--- src/rtl/pong_pkg.sv ---
// Shared definitions for the pong game-side logic: FSM encoding, BCD limit
// and the default tone lengths in video frames.
package pong_pkg;

  localparam logic [7:0] BCD_MAX = 8'h99;

  localparam int POINT_FRAMES_DEF = 8;
  localparam int LOSE_FRAMES_DEF  = 30;
  localparam int LIVES_DEF        = 3;

  typedef enum logic [1:0] {
    ST_IDLE  = 2'd0,
    ST_POINT = 2'd1,
    ST_LOSE  = 2'd2
  } pong_state_e;

endpackage

--- src/rtl/bcd_inc_sat.sv ---
// Two-digit BCD incrementer that saturates at 99; passes the value through
// unchanged when en is low.
module bcd_inc_sat
  import pong_pkg::*;
(
  input  logic       en,
  input  logic [7:0] value,
  output logic [7:0] result
);

  logic [3:0] tens;
  logic [3:0] units;

  assign tens  = value[7:4];
  assign units = value[3:0];

  always_comb begin
    result = value;
    if (en && (value != BCD_MAX)) begin
      if (units == 4'd9) begin
        result = {tens + 4'd1, 4'd0};
      end else begin
        result = {tens, units + 4'd1};
      end
    end
  end

endmodule

--- src/rtl/pong_sound_events.sv ---
// Turns ball hit/miss pulses into frame-timed point/lose tone requests and
// keeps score, lives and the sticky game-over flag.
module pong_sound_events
  import pong_pkg::*;
#(
  parameter int POINT_FRAMES = POINT_FRAMES_DEF,
  parameter int LOSE_FRAMES  = LOSE_FRAMES_DEF,
  parameter int LIVES        = LIVES_DEF
) (
  input  logic       clk25,
  input  logic       reset,
  input  logic       frame_tick,
  input  logic       restart,
  input  logic       ball_hit,
  input  logic       ball_miss,
  output logic       point,
  output logic       lose,
  output logic [7:0] score,
  output logic [1:0] lives,
  output logic       game_over,
  output logic [1:0] fsm_state
);

  localparam logic [1:0] IDLE  = ST_IDLE;
  localparam logic [1:0] POINT = ST_POINT;
  localparam logic [1:0] LOSE  = ST_LOSE;

  localparam logic [7:0] POINT_LAST = 8'(POINT_FRAMES - 1);
  localparam logic [7:0] LOSE_LAST  = 8'(LOSE_FRAMES - 1);

  logic [1:0] state;
  logic [1:0] state_n;
  logic [7:0] cnt;
  logic [7:0] cnt_n;
  logic [7:0] frame_last;
  logic [7:0] score_n;
  logic       hit_ok;
  logic       miss_ok;

  assign hit_ok    = ball_hit & ~game_over;
  assign miss_ok   = ball_miss & ~game_over;
  assign fsm_state = state;

  bcd_inc_sat u_score_inc (
    .en     (hit_ok),
    .value  (score),
    .result (score_n)
  );

  // Any accepted event blocks frame ageing in that cycle; a hit never
  // preempts an active lose tone.
  always_comb begin
    state_n    = state;
    cnt_n      = cnt;
    frame_last = (state == LOSE) ? LOSE_LAST : POINT_LAST;
    if (miss_ok) begin
      state_n = LOSE;
      cnt_n   = 8'd0;
    end else if (hit_ok) begin
      if (state != LOSE) begin
        state_n = POINT;
        cnt_n   = 8'd0;
      end
    end else if (frame_tick && (state != IDLE)) begin
      if (cnt == frame_last) begin
        state_n = IDLE;
        cnt_n   = 8'd0;
      end else begin
        cnt_n = cnt + 8'd1;
      end
    end
  end

  always_ff @(posedge clk25) begin
    if (reset || restart) begin
      state     <= IDLE;
      cnt       <= 8'd0;
      point     <= 1'b0;
      lose      <= 1'b0;
      score     <= 8'h00;
      lives     <= 2'(LIVES);
      game_over <= 1'b0;
    end else begin
      state <= state_n;
      cnt   <= cnt_n;
      point <= (state_n == POINT);
      lose  <= (state_n == LOSE);
      score <= score_n;
      if (miss_ok) begin
        lives <= lives - 2'd1;
        if (lives == 2'd1) begin
          game_over <= 1'b1;
        end
      end
    end
  end

endmodule

--- config.mk ---
export PLATFORM = ihp-sg13g2
export DESIGN_NAME = pong_sound_events
export DESIGN_NICKNAME = d
export VERILOG_FILES = /design/src/rtl/pong_pkg.sv /design/src/rtl/bcd_inc_sat.sv /design/src/rtl/pong_sound_events.sv
export SDC_FILE = /design/constraint.sdc
export NUM_CORES = 1
export LEC_CHECK = 0
export BUFFER_PORTS_ARGS = -buffer_cell sg13g2_buf_4
export CAP_MARGIN = 20
export CELL_PAD_IN_SITES_DETAIL_PLACEMENT = 1
export CELL_PAD_IN_SITES_GLOBAL_PLACEMENT = 1
export CORE_UTILIZATION = 49
export DETAILED_ROUTE_END_ITERATION = 8
export HOLD_SLACK_MARGIN = 0.06
export MAX_ROUTING_LAYER = Metal4
export PLACE_DENSITY = 0.93
export SYNTH_ARGS = -nofsm -noshare
export SYNTH_HDL_FRONTEND = slang
export SYNTH_SLANG_ARGS = --single-unit
--- constraint.sdc ---
create_clock -name clk25 -period 2.12 [get_ports clk25]
set_clock_uncertainty 0.05 [all_clocks]
set_input_delay 0.424 -clock clk25 [delete_from_list [all_inputs] [get_ports clk25]]
set_output_delay 0.424 -clock clk25 [all_outputs]
set_load 0.03 [all_outputs]
==> reports/qor.txt, run 1 <==
STA
---------------------------------------------------------------------------------
RSZ-0062 raised after global routing                                           no
Period utilisation layout                                                   64.6%
Number of endpoints with negative hold slack in the final report                0
Number of max-fanout violations in the final report                             0
TNS Setup                                                                    0 ns
Measured slew at the worst slew-check pin                                0.404 ns
Minimum clock period after layout                                         1.37 ns
Final number of max-transition violations                                       0
Fmax achieved                                                           0.730 GHz
Rel. slew slack                                                             83.9%
Number of setup violations in the final report                                  0

FLOW RUN
---------------------------------------------------------------------------------
Number of max-capacitance violations reported                                   0

PLACED DESIGN
---------------------------------------------------------------------------------
Post-detail-place hpwl                                                    3.78 mm
Routability Congestion                                                      0.640
Number of port buffers                                                         20
Placed instance count                                                         195

CLOCK NETWORK
---------------------------------------------------------------------------------
Count of hold-fix buffers inserted at cts                                       0
Buffer type at the clock tree root                                          buf_4
Sinks on the clock net                                                         23
CTS H-tree depth                                                                2
Longest Clk Path Bufs                                                           2
Count of buffers added by post-CTS timing repair for setup                      0
CTS buffer count                                                                5
Number of gates given a new drive strength after cts                            0
CTS clk-pin slew, worst paths                                             0.04 ns
Clock tree from TritonCTS                                                    done
Clock latency of the later-clocked register in the worst-skew pair        0.19 ns

SETUP PATH
---------------------------------------------------------------------------------
Critical path class                                                  register to register
Reg2Reg Setup Slack                                                       0.75 ns
Cell count of the worst reg-to-reg path                                         5
Worst Path Required                                                       2.15 ns
Critical path fanouts, max                                                      8
Startpoint of the worst register-to-register path                    fsm_state[0]$_SDFF_PP0_
Worst Setup Start Kind                                                   register
Endpoint arrival time on the critical path                                1.40 ns
Origin of the worst setup path                                       fsm_state[0]$_SDFF_PP0_
Critical R2R Capture                                                 cnt[5]$_SDFFE_PP0P_
Worst setup EP type                                                      register

FINAL LAYOUT
---------------------------------------------------------------------------------
Final instance count without filler cells                                     201
Synthesis-to-layout area growth                                             21.9%
Number of antenna diodes                                                        0
Final #Nets                                                                   208
Share of cells above drive strength 1                                       14.9%
Final Core Density                                                          62.2%

SYNTHESIS
---------------------------------------------------------------------------------
Cell type with the largest total area after synthesis                    dfrbpq_1
Gate Count Post-Synth                                                         151
Combinational family with the most area after synthesis              simple AND/OR/NAND/NOR gates
Share of the synthesized area in the top cell type                          46.3%
Yosys warning count                                                             1
Dominant register cell in the synthesized netlist                        dfrbpq_1
Top cells by instance count after synthesis                          dfrbpq_1, o21ai_1, nor2_1
Multiplexer fraction of the synthesized cell area                           3.73%
Synth Area per Inst                                                      16.1 µm²
Seq/Total Area, Yosys                                                       46.3%
Most frequent cell after synthesis                                       dfrbpq_1
Leading post-synthesis cells by cell area                            dfrbpq_1, a221oi_1, o21ai_1
Share of the synthesized area in compound gates (AO/OA/AOI/OAI)             11.5%
Distinct cell type count of the synthesized netlist                            32
Synth Cell Area                                                          2430 µm²
Fraction of synthesized cell area in xor and xnor cells                     2.39%
Flops & latches, synth                                                         23
Post-synthesis simple-gate area fraction                                    32.8%

DETAILED ROUTING
---------------------------------------------------------------------------------
# DRC                                                                           0
Sum of routed wire length over all layers                                 4.74 mm
Number of vias in the routed layout                                          1206
Number of DRC markers in iteration 0                                           76
Length of routed Metal4 wiring                                             173 µm
Final routed wire length divided by cell count                            23.6 µm
Length of routed wiring on Metal2                                         2.69 mm
Ratio of routed vias to standard cells                                       6.00
Drt first pass iters                                                            4
Number of nets still failing antenna checks after routing                       0
DR WL Metal3                                                              1.88 mm

FLOORPLANNING
---------------------------------------------------------------------------------
Well tap count                                                                  0
DIE AREA                                                                11100 µm²
Height of the die                                                          105 µm
Top Ports                                                                      21
Starting density of the core                                                51.0%
Die span in x                                                              105 µm
Placement Rows                                                                 18
Core Footprint                                                           4770 µm²

GLOBAL ROUTE
---------------------------------------------------------------------------------
Pin count of the biggest net entering global routing                            9
Number of global-route vias before repair                                    1271
Remaining global-route overflow                                                 0
First-pass GRT wire length                                                8.06 mm
Global-route usage over all layers                                          9.38%
Antenna violations before repair                                                0

PWR
---------------------------------------------------------------------------------
Power per cell area                                                    279 nW/µm²
Internal power summed over all cells                                     0.699 mW
Net switching power figure                                               0.129 mW
Comb pwr share                                                               6.7%
Fraction of power consumed by the clock network                             21.7%
Sequential share of power                                                   71.6%
Worst vdd rail ir drop                                                    1720 µV
Sw frac                                                                     15.6%
Leakage power summed over all cells                                        104 nW
Power Total                                                              0.828 mW

HOLD PATH
---------------------------------------------------------------------------------
Path class of the lowest-slack min-delay path                        register to register
Hold endpoint                                                        score[5]$_SDFFE_PP0P_
Hold Startpoint                                                      score[5]$_SDFFE_PP0P_
Worst Hold Depth                                                                2

STATUS
---------------------------------------------------------------------------------
Result of the run                                                    complete, no violations

-- through the flow --
stage / setup WS [ns] / instance area [µm²] / hold slack (ns)
after CTS: 0.765 / 2960 / 0.309
after global routing: 0.621 / 2960 / 0.318
after floorplan: 0.877 / 2590 / 0.271
after detailed placement: 0.628 / 2890 / 0.292
final: 0.750 / 2960 / 0.300
after global placement: 0.714 / 2890 / 0.275
-- placed cells by master (no fill, tap or decap), types with 7 or more instances in the layout --
cell,n
nor3_1,7
nor2b_1,8
and2_1,9
nor2_1,10
tiehi,23
o21ai_1,11
buf_4,25
nand2_1,9
inv_1,10
a221oi_1,7
dfrbpq_1,23
-- logic make-up after synthesis --
kind of cell              after synthesis
buffers and inverters                  11
and+or+nand+nor                        81
DFF                                    23
other                                   1
xor gates and xnor gates                4
AOI/OAI and AO/OA                      26
muxes                                   5
-- critical path: stages (launching register included) --
cell and delay [ns]:
dfrbpq_1 0.28, o21ai_1 0.19, mux2_1 0.18, buf_1 0.15, nor4_1 0.20, mux2_1 0.20
-- how the worst max path moves through the flow --
stage | end | slack (ns) | depth (start not counted)
2_1_floorplan | cnt[7]$_SDFFE_PP0P_ | 0.88 | 5
3_3_place_gp | cnt[5]$_SDFFE_PP0P_ | 0.71 | 6
3_5_place_dp | cnt[5]$_SDFFE_PP0P_ | 0.63 | 6
4_1_cts | cnt[5]$_SDFFE_PP0P_ | 0.76 | 5
5_1_grt | cnt[5]$_SDFFE_PP0P_ | 0.62 | 5
6_report | cnt[5]$_SDFFE_PP0P_ | 0.75 | 5
-- sequential cells by signal, indices dropped and copies added, names as in the netlist --
signal,flops
game_over,1
score,8
cnt,8
lose,1
lives,2
fsm_state,2
point,1
-- routing by layer --
| layer | global-route usage [%] | part of all wire, % | vias to the layer above |
|---|---|---|---|
| Metal1 | - | - | 640 |
| Metal2 | 18.9 | 57 | 542 |
| Metal3 | 9.01 | 40 | 24 |
| Metal4 | 0.398 | 3.7 | 0 |
| Metal5 | - | 0 | - |
-- power groups by stage --
stage	clock network [mW]	registers, mW	logic (mW)
2_1_floorplan	0	0.604	0.0300
5_1_grt	0.209	0.592	0.0613
6_report	0.180	0.593	0.0556
3_3_place_gp	0	0.600	0.0520
3_5_place_dp	0	0.600	0.0547
4_1_cts	0.188	0.592	0.0549
-- cell type report --
type,count,area [µm²]
Fill cell,337,1800
Multi-Input combinational cell,116,1220
Sequential cell,23,1130
Timing Repair Buffer,24,319
Tie cell,23,167
Clock buffer,5,72.6
Inverter,9,49.0
Clock inverter,1,5.44
Power figures use the tool's default switching activity.
==> inputs of run 2 (changes only) <==
Settings changed: CORE_UTILIZATION 49 to 41, PLACE_DENSITY 0.93 to 0.83.
Clock period 2.12 ns to 1.1 ns, I/O delays scaled along.
==> reports/qor.txt, run 2 (synthesis gave the netlist of run 1 again) <==
FINAL LAYOUT
--------------------------------------------------------------------------------------
Storage cell area                                                             1130 µm²
Number of filler cells placed in the layout                                        410
Share of cells above drive strength 1                                            21.8%
Registers with the highest flip-flop counts                               cnt: 8 flops, score: 8 flops
Final #Nets                                                                        239
Top library cells by usage in the layout, fill and taps aside             buf_1, buf_4, tiehi
Number of antenna diodes                                                             0
Synthesis-to-layout area growth                                                  35.0%
Total non-filler cell area in the finished layout                             3280 µm²
Most common library cell in the layout ignoring fill and taps                    buf_1
Final Core Density                                                               56.9%
Multi-input logic area                                                        1280 µm²

STA
--------------------------------------------------------------------------------------
Number of setup violations in the final report                                       3
Number of max-fanout violations in the final report                                  0
Final critical-path setup slack                                             -0.0668 ns
Minimum clock period after layout                                              1.17 ns
Final number of max-transition violations                                            0
Measured slew at the worst slew-check pin                                     0.316 ns
RSZ-0062 raised after global routing                                               yes
Rel. slew slack                                                                  87.4%
Number of endpoints with negative hold slack in the final report                     0
Period utilisation layout                                                         106%
Fmax achieved                                                                0.857 GHz

SETUP PATH
--------------------------------------------------------------------------------------
Worst Setup Start Kind                                                        register
Library cell contributing the largest single delay on the critical path       dfrbpq_2
Cell count of the worst reg-to-reg path                                              5
Worst Path Required                                                            1.12 ns
Slowest Stage Delay on Critical Path                                           0.21 ns
Total stage count of the critical path                                               5
Critical path fanouts, max                                                           5
Worst path bufs/invs                                                                 1
Endpoint arrival time on the critical path                                     1.18 ns
Worst setup EP type                                                           register
Family of cells with the greatest summed delay on the critical path       simple AND/OR/NAND/NOR gates
Critical path class                                                       register to register
Critical Path, Cell by Cell                                               nor2b_2 > nand4_1 > a221oi_1 > buf_2 > o21ai_1

CLOCK NETWORK
--------------------------------------------------------------------------------------
CTS buffer count                                                                     5
Buffer type at the clock tree root                                               buf_4
CTS clk-pin slew, worst paths                                                  0.05 ns
Clock latency of the later-clocked register in the worst-skew pair             0.19 ns
Sinks on the clock net                                                              23
CTS H-tree depth                                                                     2
Count of hold-fix buffers inserted at cts                                            0
Clock tree from TritonCTS                                                         done
Longest Clk Path Bufs                                                                2

STATUS
--------------------------------------------------------------------------------------
Failing checks                                                            negative setup slack
Result of the run                                                         finished, violations left

DETAILED ROUTING
--------------------------------------------------------------------------------------
Drt first pass iters                                                                 4
Number of nets still failing antenna checks after routing                            0
Number of DRC markers in iteration 0                                               121
# DRC                                                                                0
Number of vias in the routed layout                                               1410
Sum of routed wire length over all layers                                      6.00 mm
Ratio of routed vias to standard cells                                            6.03
Final routed wire length divided by cell count                                 25.7 µm

FLOORPLANNING
--------------------------------------------------------------------------------------
Die span in x                                                                   112 µm
Core Footprint                                                                5770 µm²
Height of the die                                                               112 µm
DIE AREA                                                                     12500 µm²
Well tap count                                                                       0
Placement Rows                                                                      20
Top Ports                                                                           21
Starting density of the core                                                     42.1%

FLOW RUN
--------------------------------------------------------------------------------------
Number of max-capacitance violations reported                                        0

GLOBAL ROUTE
--------------------------------------------------------------------------------------
Remaining global-route overflow                                                      0
Antenna violations before repair                                                     0
Number of global-route vias before repair                                         1355
Pin count of the biggest net entering global routing                                 9
First-pass GRT wire length                                                     8.58 mm
Global-route usage over all layers                                               8.65%

PLACED DESIGN
--------------------------------------------------------------------------------------
Post-detail-place hpwl                                                         4.17 mm
Placement Cell Area                                                           3050 µm²
Number of port buffers                                                              20
Routability Congestion                                                           0.593

PWR
--------------------------------------------------------------------------------------
Worst vdd rail ir drop                                                         3420 µV
Leakage power summed over all cells                                             146 nW
Power per cell area                                                         509 nW/µm²
Power Total                                                                    1.67 mW

HOLD PATH
--------------------------------------------------------------------------------------
Worst Hold Depth                                                                     3
Path class of the lowest-slack min-delay path                             input port to register

[run 2: cell count changes in the layout (fill, tap and decap cells not counted), sizes merged]
cell	delta
buf	+33
[run 2: final timing paths]
check                                              from                      to  slack, ns
worst max-delay path            fsm_state[1]$_SDFF_PP0_         lose$_SDFF_PP0_      -0.07
worst min-delay path                          ball_miss  game_over$_SDFFE_PP0P_       0.18
worst max register to register  fsm_state[1]$_SDFF_PP0_         lose$_SDFF_PP0_      -0.07
worst min register to register    score[3]$_SDFFE_PP0P_   score[3]$_SDFFE_PP0P_       0.31
[run 2: timing repair]
action	CTS	global route
cloned	0	0
setup buffers	2	11
pin swaps	0	11
setup endpoints to repair	5	13
gates resized for setup	4	7
[run 2: metrics by stage]
step	setup TNS, ns	setup WS, ns	std cells	hold WS (ns)
detailed placement	-0.129	-0.0333	213	0.293
global placement	-0.0389	-0.0229	213	0.271
CTS	-0.000275	-0.000275	223	0.186
finish	-0.143	-0.0668	234	0.183
floorplan	-0.0189	-0.0113	173	0.275
global route	-0.465	-0.121	234	0.182
[run 2: where the power goes]
part           switching [mW]  internal, mW  total, mW
clock                   0.200         0.191      0.392
combinational          0.0786        0.0609      0.140
sequential            0.00698          1.13       1.14
[run 2: final cells by class]
| cell class | count | area share (%) |
|---|---|---|
| Multi-Input combinational cell | 116 | 38.9 |
| Sequential cell | 23 | 34.5 |
| Timing Repair Buffer | 55 | 17.2 |
| Tie cell | 23 | 5.09 |
| Clock buffer | 7 | 2.65 |
| Inverter | 9 | 1.49 |
| Clock inverter | 1 | 0.166 |
[run 2: worst reg2reg max path: cells and delay by family (launching register included)]
kind / cells / stage delay (ns)
AOI/OAI and AO/OA: 2 / 0.29
buffers and inverters: 1 / 0.14
DFF: 1 / 0.21
and+or+nand+nor: 2 / 0.36
[run 2: metal layers]
layer	vias to the layer above	GRT usage [%]	wire length [µm]
Metal1	700	-	-
Metal2	644	18.3	3470
Metal4	0	0	454
Metal5	-	-	0
Metal3	66	7.86	2080
==> inputs of run 3 (changes only) <==
Settings changed: PLACE_DENSITY 0.83 to 0.85.
==> reports/qor.txt, run 3 (synthesis gave the netlist of run 1 again) <==
STATUS
---------------------------------------------------------------------------------
Result of the run                                                    finished, violations left
Failing checks                                                       negative setup slack

STA
---------------------------------------------------------------------------------
Number of setup violations in the final report                                  5
Number of max-fanout violations in the final report                             0
Measured slew at the worst slew-check pin                                0.278 ns
Final number of max-transition violations                                       0
Rel. slew slack                                                             88.9%
Fin Hold WS                                                              0.179 ns
Fmax achieved                                                           0.877 GHz
Period utilisation layout                                                    104%
RSZ-0062 raised after global routing                                          yes
Final critical-path setup slack                                        -0.0408 ns
Minimum clock period after layout                                         1.14 ns
Number of endpoints with negative hold slack in the final report                0

SETUP PATH
---------------------------------------------------------------------------------
Startpoint of the worst register-to-register path                    fsm_state[0]$_SDFF_PP0_
Reg2Reg Setup Slack                                                      -0.04 ns
Worst Path Required                                                       1.11 ns
Critical path fanouts, max                                                      5
Worst setup EP type                                                      register
Critical path class                                                  register to register
Origin of the worst setup path                                       fsm_state[0]$_SDFF_PP0_
Worst Setup Start Kind                                                   register
Endpoint arrival time on the critical path                                1.15 ns

FLOORPLANNING
---------------------------------------------------------------------------------
Top Ports                                                                      21
Well tap count                                                                  0
Placement Rows                                                                 20
Starting density of the core                                                42.1%
DIE AREA                                                                12500 µm²
Height of the die                                                          112 µm
Core Footprint                                                           5770 µm²
Die span in x                                                              112 µm

DETAILED ROUTING
---------------------------------------------------------------------------------
Drt first pass iters                                                            4
Length of routed Metal4 wiring                                             255 µm
Ratio of routed vias to standard cells                                       5.85
Number of vias in the routed layout                                          1380
Length of routed wiring on Metal2                                         3.42 mm
Sum of routed wire length over all layers                                 5.75 mm
# DRC                                                                           0
Number of DRC markers in iteration 0                                           96
Final routed wire length divided by cell count                            24.3 µm
DR WL Metal3                                                              2.07 mm
Number of nets still failing antenna checks after routing                       0

CLOCK NETWORK
---------------------------------------------------------------------------------
Clock tree from TritonCTS                                                    done
CTS H-tree depth                                                                2
Buffer type at the clock tree root                                          buf_4
Sinks on the clock net                                                         23
Longest Clk Path Bufs                                                           2
Clock latency of the later-clocked register in the worst-skew pair        0.19 ns
CTS buffer count                                                                5
CTS clk-pin slew, worst paths                                             0.05 ns

FINAL LAYOUT
---------------------------------------------------------------------------------
Number of antenna diodes                                                        0
Top library cells by usage in the layout, fill and taps aside        buf_1, buf_4, tiehi
Share of cells above drive strength 1                                       21.2%
Number of filler cells placed in the layout                                   409
Registers with the highest flip-flop counts                          cnt: 8 flops, score: 8 flops
Most common library cell in the layout ignoring fill and taps               buf_1
Total non-filler cell area in the finished layout                        3300 µm²
Final #Nets                                                                   241
Synthesis-to-layout area growth                                             35.6%

PLACED DESIGN
---------------------------------------------------------------------------------
Placement Cell Area                                                      3030 µm²
Post-detail-place hpwl                                                    4.02 mm
Number of port buffers                                                         20
Routability Congestion                                                      0.575

GLOBAL ROUTE
---------------------------------------------------------------------------------
Pin count of the biggest net entering global routing                            9
Global-route usage over all layers                                          8.32%
First-pass GRT wire length                                                8.17 mm
Antenna violations before repair                                                0
Remaining global-route overflow                                                 0
Number of global-route vias before repair                                    1316

PWR
---------------------------------------------------------------------------------
Power per cell area                                                    502 nW/µm²
Leakage power summed over all cells                                        144 nW
Worst vdd rail ir drop                                                    5300 µV

FLOW RUN
---------------------------------------------------------------------------------
Number of max-capacitance violations reported                                   0

HOLD PATH
---------------------------------------------------------------------------------
Hold Startpoint                                                         ball_miss
Path class of the lowest-slack min-delay path                        input port to register

[run 3: cell count changes in the layout (fill, tap and decap cells not counted), sizes merged]
cell / change
buf: +2
[run 3: worst max-delay path: stages (launching register included)]
cell and delay (ns):
dfrbpq_2 0.21, buf_1 0.08, nor2b_2 0.06, buf_1 0.08, or4_1 0.19, a221oi_1 0.24, o21ai_1 0.11
[run 3: per-layer routing]
layer	GRT usage [%]	share of wire, %	up-vias
Metal4	0.193	4.4	0
Metal2	17.1	60	634
Metal1	-	-	710
Metal5	-	0	-
Metal3	7.83	36	36
[run 3: power by group]
group	switching [mW]	internal, mW
combinational	0.0751	0.0576
clock	0.191	0.191
sequential	0.00636	1.13
total	0.273	1.38
[run 3: what timing repair did]
action / CTS / global route
gates resized for setup: 2 / 9
setup endpoints to repair: 4 / 14
hold buffers: 0 / 0
pin swaps: 0 / 13
setup buffers: 0 / 17
gates cloned: 0 / 0
[run 3: layout make-up]
| class | instances | area, µm² | area share [%] |
|---|---|---|---|
| Tie cell | 23 | 167 | 5.06 |
| Clock inverter | 1 | 5.44 | 0.165 |
| Inverter | 9 | 49.0 | 1.49 |
| Timing Repair Buffer | 57 | 572 | 17.3 |
| Sequential cell | 23 | 1130 | 34.3 |
| Multi-Input combinational cell | 116 | 1280 | 39.0 |
| Clock buffer | 7 | 87.1 | 2.64 |
[run 3: metrics by stage]
step	utilization (%)	total power [mW]	worst slack, ns	TNS (ns)	instances
after global placement	52.6	1.27	0.0130	0	211
after CTS	54.2	1.65	0.00104	0	219
final	57.1	1.65	-0.0408	-0.108	236
after floorplan	-	1.23	-0.0113	-0.0189	173
after detailed placement	52.6	1.27	-0.0187	-0.0483	211
after global routing	57.1	1.72	-0.0958	-0.657	236
[run 3: worst paths after layout]
check	end	cells past startpoint
setup reg to reg	lose$_SDFF_PP0_	6
setup / recovery	lose$_SDFF_PP0_	6
hold / removal	game_over$_SDFFE_PP0P_	3
hold reg to reg	score[3]$_SDFFE_PP0P_	2
